`src/rtl/display_scan_driver.sv`:
```
// display_scan_driver
//   Time-multiplexed driver for a 4-digit common-anode 7-segment display.
//   A prescaler divides clk into digit slots. A 2-bit index walks the four
//   digits. Loaded values wait in a pending register and are promoted to the
//   display register only at a frame boundary, so a single frame never shows
//   two different values.
//
// Ports
//   clk      : system clock; all state updates on its rising edge
//   rst      : asynchronous, active-high reset
//   load     : single-cycle request to capture value/dp_in
//   value    : four hex nibbles; [3:0] is digit 0 (rightmost)
//   dp_in    : decimal-point enables per digit, captured with value
//   blank_en : leading-zero blanking enable, sampled live
//   busy     : a loaded value is waiting for the next frame boundary
//   an       : anode selects, active-low one-hot
//   seg      : cathodes {g,f,e,d,c,b,a}, active-low
//   dp       : decimal-point cathode, active-low
module display_scan_driver #(
  parameter int REFRESH_DIV = 100000
) (
  input  logic        clk,
  input  logic        rst,
  input  logic        load,
  input  logic [15:0] value,
  input  logic [3:0]  dp_in,
  input  logic        blank_en,
  output logic        busy,
  output logic [3:0]  an,
  output logic [6:0]  seg,
  output logic        dp
);

  // A divider below 2 would make every cycle a tick and leave no slot time.
  if (REFRESH_DIV < 2) begin : g_div_check
    $error("display_scan_driver: REFRESH_DIV must be at least 2");
  end

  localparam int             CW   = (REFRESH_DIV > 2) ? $clog2(REFRESH_DIV) : 1;
  localparam logic [CW-1:0]  LAST = CW'(REFRESH_DIV - 1);

  logic [CW-1:0] presc_reg;
  logic [1:0]    idx_reg;
  logic [15:0]   disp_val_reg;
  logic [3:0]    disp_dp_reg;
  logic [15:0]   pend_val_reg;
  logic [3:0]    pend_dp_reg;
  logic          busy_reg;
  logic [3:0]    an_reg;
  logic [6:0]    seg_reg;
  logic          dp_reg;

  logic          tick;
  logic          frame_end;
  logic          promote;
  logic [3:0]    nib_zero;
  logic [3:0]    blank_mask;
  logic [3:0]    cur_nib;
  logic [3:0]    an_next;
  logic [6:0]    seg_next;
  logic          dp_next;

  assign tick      = (presc_reg == LAST);
  assign frame_end = tick && (idx_reg == 2'd3);
  assign promote   = frame_end && busy_reg;

  // Hex digit to active-low {g,f,e,d,c,b,a}.
  function automatic logic [6:0] hex7(input logic [3:0] n);
    logic [6:0] s;
    case (n)
      4'h0: s = 7'h40;
      4'h1: s = 7'h79;
      4'h2: s = 7'h24;
      4'h3: s = 7'h30;
      4'h4: s = 7'h19;
      4'h5: s = 7'h12;
      4'h6: s = 7'h02;
      4'h7: s = 7'h78;
      4'h8: s = 7'h00;
      4'h9: s = 7'h10;
      4'hA: s = 7'h08;
      4'hB: s = 7'h03;
      4'hC: s = 7'h46;
      4'hD: s = 7'h21;
      4'hE: s = 7'h06;
      default: s = 7'h0E;
    endcase
    return s;
  endfunction

  // A digit is blankable when it and every more significant nibble are zero.
  // Digit 0 always shows so that a zero value still lights one digit.
  genvar gi;
  for (gi = 0; gi < 4; gi++) begin : g_nib_zero
    assign nib_zero[gi] = (disp_val_reg[4*gi +: 4] == 4'h0);
  end
  assign blank_mask[3] = nib_zero[3];
  for (gi = 1; gi < 3; gi++) begin : g_blank_chain
    assign blank_mask[gi] = nib_zero[gi] & blank_mask[gi+1];
  end
  assign blank_mask[0] = 1'b0;

  always_comb begin
    cur_nib  = disp_val_reg[{idx_reg, 2'b00} +: 4];
    an_next  = ~(4'b0001 << idx_reg);
    seg_next = (blank_en && blank_mask[idx_reg]) ? 7'h7F : hex7(cur_nib);
    dp_next  = ~disp_dp_reg[idx_reg];
  end

  always_ff @(posedge clk or posedge rst) begin
    if (rst) begin
      presc_reg    <= '0;
      idx_reg      <= 2'd0;
      disp_val_reg <= 16'h0000;
      disp_dp_reg  <= 4'h0;
      pend_val_reg <= 16'h0000;
      pend_dp_reg  <= 4'h0;
      busy_reg     <= 1'b0;
      an_reg       <= 4'hF;
      seg_reg      <= 7'h7F;
      dp_reg       <= 1'b1;
    end else begin
      presc_reg <= tick ? '0 : presc_reg + CW'(1);
      if (tick) begin
        idx_reg <= idx_reg + 2'd1;
      end

      // Promotion reads the old pending contents, so a coincident load is
      // kept for the following frame rather than being skipped.
      if (promote) begin
        disp_val_reg <= pend_val_reg;
        disp_dp_reg  <= pend_dp_reg;
      end

      if (load) begin
        pend_val_reg <= value;
        pend_dp_reg  <= dp_in;
        busy_reg     <= 1'b1;
      end else if (promote) begin
        busy_reg     <= 1'b0;
      end

      an_reg  <= an_next;
      seg_reg <= seg_next;
      dp_reg  <= dp_next;
    end
  end

  assign busy = busy_reg;
  assign an   = an_reg;
  assign seg  = seg_reg;
  assign dp   = dp_reg;

endmodule
```
`config.mk`:
```
export PLATFORM = ihp-sg13g2
export DESIGN_NAME = display_scan_driver
export DESIGN_NICKNAME = d
export VERILOG_FILES = /design/src/rtl/display_scan_driver.sv
export SDC_FILE = /design/constraint.sdc
export NUM_CORES = 1
export LEC_CHECK = 0
export BUFFER_PORTS_ARGS = -buffer_cell sg13g2_buf_2
export CORE_MARGIN = 20
export CORE_UTILIZATION = 35
export CTS_BUF_LIST = sg13g2_buf_16
export DETAILED_ROUTE_END_ITERATION = 16
export GPL_ROUTABILITY_DRIVEN = 0
export GPL_TIMING_DRIVEN = 0
export PLACE_DENSITY_LB_ADDON = 0.05
export SLEW_MARGIN = 25
export SYNTH_ARGS = -nofsm -noshare
export SYNTH_HDL_FRONTEND = slang
export SYNTH_SLANG_ARGS = --single-unit
```
`constraint.sdc`:
```
create_clock -name clk -period 2 [get_ports clk]
set_input_delay 0.1 -clock clk [delete_from_list [all_inputs] [get_ports clk]]
set_output_delay 0.1 -clock clk [all_outputs]
set_load 0.02 [all_outputs]
```
* Word level (Yosys, flattened, before mapping)
Memory sizes are Yosys's and may differ from the RTL's.
Cells that the tools add are included.
** Cells by class
- $add $sub $neg :: 2
- $mul :: 0
- Div/mod/pow operators :: 0
- Magnitude comparators :: 1
- Equal/unequal tests :: 2
- Shift-type cells :: 2
- Mux-type cells :: 8
- Bitwise operators :: 4
- Reductions and logical operators :: 7
** Operator list (number)
- adder 17 x 1 -> 17 bit (second input constant) :: 1
- equality test 17 bit (second input constant) :: 1
- two-way mux 17 bit :: 1
- variable part select 16 x 5 -> 4 bit :: 1
- zero test 4 bit :: 3
- two-way mux 7 bit :: 1
- binary-select mux 1 bit (select 2 bit) :: 2
- two-way mux 1 bit :: 4
- NOT 4 bit :: 1
- << shifter 1 x 2 -> 4 bit (first input constant) :: 1
- logical AND 1 bit :: 3
- < comparator 2 x 3 -> 1 bit (second input constant) :: 1
- adder 2 x 1 -> 2 bit (second input constant) :: 1
- bitwise AND 1 bit :: 2
- equality test 2 bit (second input constant) :: 1
- nonzero test 2 bit :: 1
- NOT 1 bit :: 1
** Word-level totals
- Bits in registers :: 72
- Bits in latches :: 0
- Memory bits (writable) :: 0
- Bits in read-only memories :: 112
- Output and inout port bits :: 13
- Logic and storage cells :: 37
- Memories :: 1
** Memories
- (name not given) :: words 16, width 7, read ports 1, clocked after Yosys merged registers in 0, wr ports 0, RTL line 70 : case (n)

* Depth between registers and ports, before layout
Gate-level depths: netlist (run 1).
- Depth in word-level cells :: 7
- Mapped depth :: 7
- Gate-level depth less buffers :: 5

* Worst setup path before layout (run 1)
No wires, ideal clock.
- Kind :: register -> register
- Start point :: register presc_reg[0]
- End point :: register disp_val_reg[10]
- Arrival :: 1.128 ns
- Data required time :: 1.878 ns
- Slack :: 0.751 ns
- Stages on the path, launching flop included :: 8
- Clock period less this slack :: 1.249 ns
- Cell sequence :: dfrbpq_1 and4_2 nand2_2 nor3_2 and3_1 buf_8 buf_16 mux2_1
** Between the ends
- Cells in the longest elaborated chain, start to end :: 3
** Ends and longest elaborated chain
- start: declaration :: RTL line 42 : logic [CW-1:0] presc_reg;
- start signal: assignment :: RTL line 123 : presc_reg <= tick ? '0 : presc_reg + CW'(1);
- equality test 17 bit :: RTL line 63 : assign tick = (presc_reg == LAST);
- logical AND 1 bit :: RTL line 64 : assign frame_end = tick && (idx_reg == 2'd3);
- logical AND 1 bit :: RTL line 65 : assign promote = frame_end && busy_reg;
- end signal: assignment :: RTL line 131 : disp_val_reg <= pend_val_reg;
- end: declaration :: RTL line 44 : logic [15:0] disp_val_reg;
No other way between the ends.
A chain may end at the register's enable or synchronous reset.

* Final worst setup path (run 1)
- Start point :: register presc_reg[0]
- End point :: register disp_dp_reg[0]
** Between the ends
- Cells in the longest elaborated chain, start to end :: 3
** Ends and longest elaborated chain
- equality test 17 bit :: RTL line 63
- logical AND 1 bit :: RTL line 64
- logical AND 1 bit :: RTL line 65
- end signal: assignment :: RTL line 132 : disp_dp_reg <= pend_dp_reg;
- end: declaration :: RTL line 45 : logic [3:0] disp_dp_reg;
No other way between the ends.

==> results of run 1 <==
==> power groups by stage <==
stage | registers, mW | clock network [mW] | logic [mW]
2_1_floorplan | 1.98 | 0 | 0.0434
3_3_place_gp | 1.99 | 0 | 0.0665
3_5_place_dp | 1.98 | 0 | 0.0755
4_1_cts | 1.97 | 1.76 | 0.0755
5_1_grt | 1.97 | 1.81 | 0.0818
6_report | 1.97 | 1.72 | 0.0731
==> cell type report <==
class | instances | area share [%]
Timing Repair Buffer | 59 | 6.99
Clock buffer | 17 | 10.9
Sequential cell | 72 | 50.0
Multi-Input combinational cell | 140 | 27.1
Buffer | 11 | 2.49
Clock inverter | 8 | 0.617
Inverter | 24 | 1.85
==> metal layers <==
| layer | vias to the layer above | wire length [µm] | share of wire, % | track usage, % |
|---|---|---|---|---|
| Metal5 | - | 0 | 0 | 0 |
| Metal4 | 0 | 71 | 0.81 | 0 |
| Metal3 | 10 | 4350 | 49 | 8.05 |
| Metal2 | 832 | 4390 | 50 | 10.7 |
| Metal1 | 1076 | - | - | - |
==> worst max-delay path, stage by stage, from the launching register on <==
cell and delay, ns:
dfrbpq_1 0.22, and4_2 0.22, nand2_2 0.07, nor3_2 0.26
and3_1 0.21, buf_8 0.09, buf_16 0.07, buf_1 0.21
mux2_1 0.21
==> cells in the mapped netlist, types with 2 or more instances <==
| cell type | instances |
|---|---|
| buf_2 | 2 |
| nor2b_1 | 4 |
| and2_1 | 6 |
| xnor2_1 | 10 |
| buf_16 | 2 |
| nor4_1 | 3 |
| nor3_1 | 2 |
| xor2_1 | 7 |
| nand2b_1 | 2 |
| nand3_1 | 7 |
| a221oi_1 | 5 |
| mux2_1 | 39 |
| inv_1 | 24 |
| nor2_1 | 13 |
| nand2_1 | 9 |
| o21ai_1 | 10 |
| and3_1 | 2 |
| mux4_1 | 5 |
| buf_1 | 6 |
| nand4_1 | 3 |
| a21oi_1 | 3 |
| dfrbpq_1 | 72 |
==> cells by family (layout without fill, tap and decap cells) <==
| kind of cell | after synthesis | in the layout | share of synthesized area, % |
|---|---|---|---|
| DFF | 72 | 72 | 61.4 |
| and+or+nand+nor | 59 | 59 | 9.53 |
| muxes | 45 | 45 | 16.0 |
| buffers and inverters | 35 | 119 | 5.33 |
| AOI/OAI and AO/OA | 19 | 19 | 3.50 |
| xor gates and xnor gates | 17 | 17 | 4.29 |
==> path summary, 6_finish.rpt <==
kind | from | to | slack [ns] | cells after the start
min | value[9] | pend_val_reg[9] | 0.08 | 2
min reg2reg | presc_reg[3] | presc_reg[3] | 0.28 | 1
max reg2reg | presc_reg[0] | disp_dp_reg[0] | 0.31 | 8
max | presc_reg[0] | disp_dp_reg[0] | 0.31 | 8
min in group asynchronous | rst | disp_val_reg[4] | 0.40 | 4
max in group asynchronous | rst | presc_reg[12] | 1.20 | 5
==> cell usage in the layout (no fill, tap or decap), drive strengths merged <==
cell,Yosys,layout
buf,11,87
dfrbpq,72,72
mux2,40,40
inv,24,32
nor2,13,13
o21ai,10,10
xnor2,10,10
nand2,10,10
xor2,7,7
nand3,7,7
and2,6,6
mux4,5,5
a221oi,5,5
nor2b,4,4
nor4,3,3
a21oi,3,3
nand4,3,3
nor3,3,3
nand2b,2,2
and3,2,2
or3,2,2
nand3b,1,1
or2,1,1
and4,1,1
or4,1,1
a22oi,1,1
==> metrics by stage <==
| stage | setup slack [ns] | instance area [µm²] |
|---|---|---|
| 6_report | 0.309 | 7060 |
| 5_1_grt | 0.158 | 7060 |
| 4_1_cts | 0.288 | 7060 |
| 3_5_place_dp | 0.292 | 6240 |
| 3_3_place_gp | -0.136 | 6070 |
| 2_1_floorplan | 0.438 | 5750 |
==> qor.yml, run 1 <==
sw_frac_of_total_pct: 14.2
track_usage_pct: 4.62
worst_ir_drop_vdd_uv: 4590
row_count: 33
grt_max_degree: 17
start_util_pct: 36.1
cts_hold_buf: 0
drv_fanout: 1
area_growth_pct: 22.8
cts.sinks: 72
synthesis.nets: 271
power.total_mw: 3.76
start_kind: "flip-flop"
vias: 1918
clockRootBuffer: "buf_16"
htree_num_levels: 4
syn_inst: 247
ctsResizeCount: 0
yosysSeqAreaShare_pct: 61.4
grt_pass1_vias: 2238
io_pins: 37
coreArea_um2: 15900
finalCriticalPeriod_ns: 1.69
crit_path_max_fanout: 8
ys.warnings.count: 1
post-route-period-util_pct: 84.6
ys_seq_elements: 72
critPathKind: "flip-flop to flip-flop"
seq_power_share_pct: 52.3
largest_reg_flops: 17
multi_input_area_um2: 1910
ant_nets: 0
worst_slew_pin_slew_ns: 0.288
status: "finished with violations"
antenna_found_initial: 0
synth_top_area_share_pct: 61.4
fill_cells: 921
violations: "max-fanout violations"
synth_area_per_cell_um2: 23.3
comb_power_share_pct: 1.9
postCtsSetupRepairBufs: 0
hold_path_class: "primary input to flip-flop"
slew_headroom_pct: 88.5
io_buffers: 36
clockPowerShare_pct: 45.8
final_net_count: 349
die_x_um: 168
internal_power_mw: 3.23
viasPerCell: 5.79
cts_made_buffers: 17
layout-drive-gt1-share_pct: 19.0
fin_util_pct: 44.3
route.detailed.wl_per_inst_um: 26.6
skew_ns: 0.00235
holdWs_ns: 0.0785
clkTransAtPathRegs_ns: 0.02
fin_cells: 331
worstPathRequired_ns: 2.09
cellLeakagePower_nw: 605
place_hpwl_um: 6560
post-route-drc-count: 0
n_antenna_cell: 0
syn-cell-area_um2: 5750
first_iter_violations: 58
drv_slew: 0
tapCellCount: 0
wirelength_um: 8810
crit_arrival_ns: 1.78
clock.fmax_mhz: 591
synth_cell_types: 33
tns_ns: 0
setup-violations-final: 0
final-hold-violation-count: 0
cts_buffer_depth: 2
firstDrtPassIters: 4
synth_area_leader_cell: "dfrbpq_1"
powerDensity_nw_per_um2: 533
dieArea_um2: 28300
dp_cells: 306
seqCellArea_um2: 3530
crit_path_end_kind: "flip-flop"
grt_setup_unrepaired: "no"
gr-total-overflow: 0
grt_first_pass_wirelength_um: 14400
die_h_um: 168
synthFlopType: "dfrbpq_1"
cts_tree: "built"
p_sw_mw: 0.534
clk_latency_ns: 0.21
synth_area_leaders: "dfrbpq_1 61%, mux2_1 12%, mux4_1 3.3%, xnor2_1 2.5%, inv_1 2.3%"
maxCapViolations: 0
No activity file was read; power rests on OpenSTA's default activity.
==> run 2, diff against run 1 <==
==> constraint.sdc (replaced) <==
create_clock -name clk -period 1.7 [get_ports clk]
set_input_delay 0.085 -clock clk [delete_from_list [all_inputs] [get_ports clk]]
set_output_delay 0.085 -clock clk [all_outputs]
set_load 0.02 [all_outputs]
==> run 2 against run 1 <==
The run still ends with max-fanout violations unresolved. Clock skew barely moved. Hold slack got worse by 0.015 ns. Critical path depth did not move. Cell area rose by 0.10%. Critical path type unchanged.
==> qor.yml, run 2 (synthesis results as in run 1) <==
finalCriticalPeriod_ns: 1.56
cellLeakagePower_nw: 605
firstDrtPassIters: 4
holdWs_ns: 0.0636
worst_slew_pin_slew_ns: 0.279
grt_first_pass_wirelength_um: 14500
vias: 1916
violations: "max-fanout violations"
place_hpwl_um: 6560
post-route-period-util_pct: 91.8
worstPathRequired_ns: 1.77
status: "finished with violations"
grt_max_degree: 17
skew_ns: 0.00235
final_net_count: 350
ctsResizeCount: 0
worst_ir_drop_vdd_uv: 5390
start_kind: "flip-flop"
row_count: 33
maxCapViolations: 0
largest_reg_flops: 17
wirelength_um: 8840
htree_num_levels: 4
post-route-drc-count: 0
crit_path_max_fanout: 8
coreArea_um2: 15900
clockRootBuffer: "buf_16"
crit_path_end_kind: "flip-flop"
final-hold-violation-count: 0
clk_latency_ns: 0.21
grt_setup_unrepaired: "no"
tapCellCount: 0
ant_nets: 0
powerDensity_nw_per_um2: 627
r2r_cells: 8
io_pins: 37
route.detailed.wl_per_inst_um: 26.6
critPathKind: "flip-flop to flip-flop"
design_area_um2: 7060
cts.sinks: 72
grt_pass1_vias: 2242
clock.fmax_mhz: 641
postCtsSetupRepairBufs: 1
start_util_pct: 36.1
area_growth_pct: 22.9
die_h_um: 168
drv_slew: 0
gr-total-overflow: 0
track_usage_pct: 4.63
cts_made_buffers: 17
setup-violations-final: 0
placed_area_um2: 6240
crit_arrival_ns: 1.63
cts_hold_buf: 0
layout-drive-gt1-share_pct: 19.0
io_buffers: 36
die_x_um: 168
dieArea_um2: 28300
cts_tree: "built"
n_antenna_cell: 0
viasPerCell: 5.77
most-common-layout-cells: "72 x dfrbpq_1, 39 x mux2_1, 38 x buf_2"
slew_headroom_pct: 88.9
first_iter_violations: 61
clkTransAtPathRegs_ns: 0.02
hold_path_depth: 2
final_common_cell: "dfrbpq_1"
hold_path_class: "primary input to flip-flop"
cts_buffer_depth: 2
antenna_found_initial: 0
drv_fanout: 1
run 2: cell count changes in the layout (fill, tap and decap cells not counted), sizes merged:
cell  delta
buf      +1
run 2: layout make-up:
type | instances | area [µm²]
repair buffers | 60 | 501
plain buffers | 11 | 176
fillers | 922 | 8860
inverters | 24 | 131
multi-input cells | 140 | 1910
clock inverters | 8 | 43.5
flip-flops and latches | 72 | 3530
clock buffers | 17 | 771
run 2: critical path: stages, from the launching register on:
cell      delay (ns)
dfrbpq_1        0.20
buf_2           0.10
buf_1           0.24
mux4_1          0.32
buf_2           0.10
buf_1           0.15
xor2_1          0.12
o21ai_1         0.07
a221oi_1        0.12
run 2: layer usage:
layer / track usage, % / wire length [µm] / vias to the layer above
Metal5: 0 / 0 / -
Metal4: 0 / 38 / 0
Metal3: 8.08 / 4370 / 8
Metal2: 10.7 / 4420 / 830
Metal1: - / - / 1078
run 2: path summary, 6_finish.rpt:
kind                                   start         endpoint  slack (ns)
worst min-delay path                value[9]  pend_val_reg[9]        0.06
worst max-delay path              idx_reg[1]           seg[0]        0.14
max in group asynchronous                rst    presc_reg[10]        0.91
min in group asynchronous                rst  disp_val_reg[4]        0.38
worst min register to register  presc_reg[3]     presc_reg[3]        0.28
worst max register to register    idx_reg[1]           seg[0]        0.14
run 2: where the power goes:
part           internal [mW]  total [mW]  switching [mW]
combinational         0.0469      0.0861          0.0391
sequential              2.30        2.31          0.0153
clock                   1.45        2.03           0.574
run 2: per-stage QoR:
stage	setup TNS [ns]	utilization, %	instances	worst slack [ns]	power, mW
final	0	44.3	332	0.140	4.43
after floorplan	0	-	247	0.153	2.38
after CTS	0	44.3	332	0.113	4.47
after global placement	-29.10	38.1	283	-0.421	2.42
after detailed placement	-0.0175	39.2	306	-0.00813	2.42
after global routing	0	44.3	332	0.0125	4.54
==> run 3, diff against run 2 <==
--- a/config.mk
+++ b/config.mk
@@ -7,11 +7,12 @@
 export LEC_CHECK = 0
 export BUFFER_PORTS_ARGS = -buffer_cell sg13g2_buf_2
 export CORE_MARGIN = 20
-export CORE_UTILIZATION = 35
+export CORE_UTILIZATION = 57
 export CTS_BUF_LIST = sg13g2_buf_16
 export DETAILED_ROUTE_END_ITERATION = 16
 export GPL_ROUTABILITY_DRIVEN = 0
 export GPL_TIMING_DRIVEN = 0
+export MAX_ROUTING_LAYER = Metal4
 export PLACE_DENSITY_LB_ADDON = 0.05
 export SLEW_MARGIN = 25
 export SYNTH_ARGS = -nofsm -noshare
==> run 3 against run 2 <==
The flow still finishes with violations (max-fanout violations). Via count up 1.8%. Cell area down 0.10%. Hold slack better by 0.0012 ns. Routed wire length decreased by 8.8%. Sequential power about the same. Sequential share of layout area up 0.051 points. Flip-flop and latch count did not move. Register-to-register slack about the same. Setup slack better by 0.0079 ns. First-iteration DRC count grew 1.6%. Critical path type unchanged. Critical endpoint unchanged. Largest cell class unchanged.
==> qor.yml, run 3 (synthesis results as in run 1) <==
clkTransAtPathRegs_ns: 0.02
skew_ns: 0.00342
tns_ns: 0
grt_pass1_vias: 2158
io_pins: 37
post-route-drc-count: 0
cts_tree: "built"
grt_max_degree: 17
vias: 1950
viasPerCell: 5.89
setup-violations-final: 0
post-route-period-util_pct: 91.3
violations: "max-fanout violations"
drv_fanout: 1
dp_slack_ns: 0.0221
worstPathRequired_ns: 1.76
io_buffers: 36
cts.sinks: 72
place_hpwl_um: 6010
htree_num_levels: 4
antenna_found_initial: 0
critPathKind: "flip-flop to flip-flop"
row_count: 25
final_net_count: 349
worst_slew_pin_slew_ns: 0.275
wirelength_um: 8060
clk_latency_ns: 0.21
worstHoldStart: "value[5]"
start_util_pct: 60.9
finalCriticalPeriod_ns: 1.55
n_antenna_cell: 0
clockRootBuffer: "buf_16"
ant_nets: 0
final_common_cell: "dfrbpq_1"
drv_slew: 0
die_x_um: 140
worst_ir_drop_vdd_uv: 4310
die_h_um: 140
track_usage_pct: 8.32
tapCellCount: 0
largest_reg_flops: 17
crit_arrival_ns: 1.62
layout-drive-gt1-share_pct: 19.0
slowest_stage: "mux4_1"
first_iter_violations: 62
slew_headroom_pct: 89.0
worstReg2RegStart: "idx_reg[1]"
start_kind: "flip-flop"
crit_path_end_kind: "flip-flop"
area_growth_pct: 22.8
cellLeakagePower_nw: 206
path_cells: "buf_2 > buf_1 > mux4_1 > buf_2 > buf_1 > xor2_1 > o21ai_1 > a221oi_1"
dieArea_um2: 19700
status: "finished with violations"
hold_path_class: "primary input to flip-flop"
maxCapViolations: 0
gr-total-overflow: 0
route.detailed.wl_per_inst_um: 24.3
firstDrtPassIters: 4
cts_made_buffers: 17
grt_first_pass_wirelength_um: 13000
clock.fmax_mhz: 644
crit_path_max_fanout: 8
cts_buffer_depth: 2
coreArea_um2: 9430
final-hold-violation-count: 0
grt_setup_unrepaired: "no"
layout_setup_ws_ns: 0.148
cp_slowest_stage_delay_ns: 0.31
most-common-layout-cells: "72 x dfrbpq_1, 39 x mux2_1, 38 x buf_2"
crit_start: "idx_reg[1]"
powerDensity_nw_per_um2: 625
run 3: cell types whose count changed in the layout (fill, tap and decap cells not counted):
| cell | previous run | this run |
|---|---|---|
| buf_1 | 30 | 29 |
run 3: cell type report:
cell class                 instances  area [µm²]
buffer                            11         176
sequential                        72        3530
fill                             384        2380
clock buffer                      17         771
timing repair buffer              59         494
inverter                          24         131
clock inverter                     8        43.5
multi-input combinational        140        1910
run 3: metal layers:
layer	vias to the layer above	GRT usage (%)	wire length [µm]
Metal5	-	-	0
Metal4	0	0	144
Metal3	24	9.80	3670
Metal2	847	14.7	4250
Metal1	1079	-	-
run 3: where the power goes:
group | internal, mW | switching, mW
Sequential | 2.30 | 0.0163
Combinational | 0.0462 | 0.0382
Clock | 1.45 | 0.557
run 3: critical path: cells and delay by family (launching register included):
family / cells / cell delay [ns]
AOI/OAI and AO/OA: 2 / 0.20
xor gates and xnor gates: 1 / 0.12
buffers and inverters: 4 / 0.58
DFF: 1 / 0.20
muxes: 1 / 0.31
run 3: stage by stage:
step	hold WS [ns]	area, µm²	util [%]	total power [mW]	cells
after floorplan	0.214	5750	-	2.38	247
after global placement	0.268	6070	64.4	2.41	283
after detailed placement	0.274	6230	66.0	2.42	304
after CTS	0.0512	7040	74.6	4.43	329
after global routing	0.0542	7060	74.8	4.50	331
final	0.0648	7060	74.8	4.41	331
run 3: repair_timing:
item	CTS	global route
endpoints found under the setup margin	0	15
gates resized for setup	0	0
setup buffers	0	2
hold buffers	0	0
hold endpoints to repair	0	0
run 3: path summary, 6_finish.rpt:
path	end	slack (ns)	cells after the start
max	seg[0]	0.15	8
min	pend_val_reg[5]	0.06	2
max reg2reg	seg[0]	0.15	8
min reg2reg	presc_reg[3]	0.28	1
max in group asynchronous	seg[2]	0.92	5
min in group asynchronous	disp_val_reg[9]	0.41	4
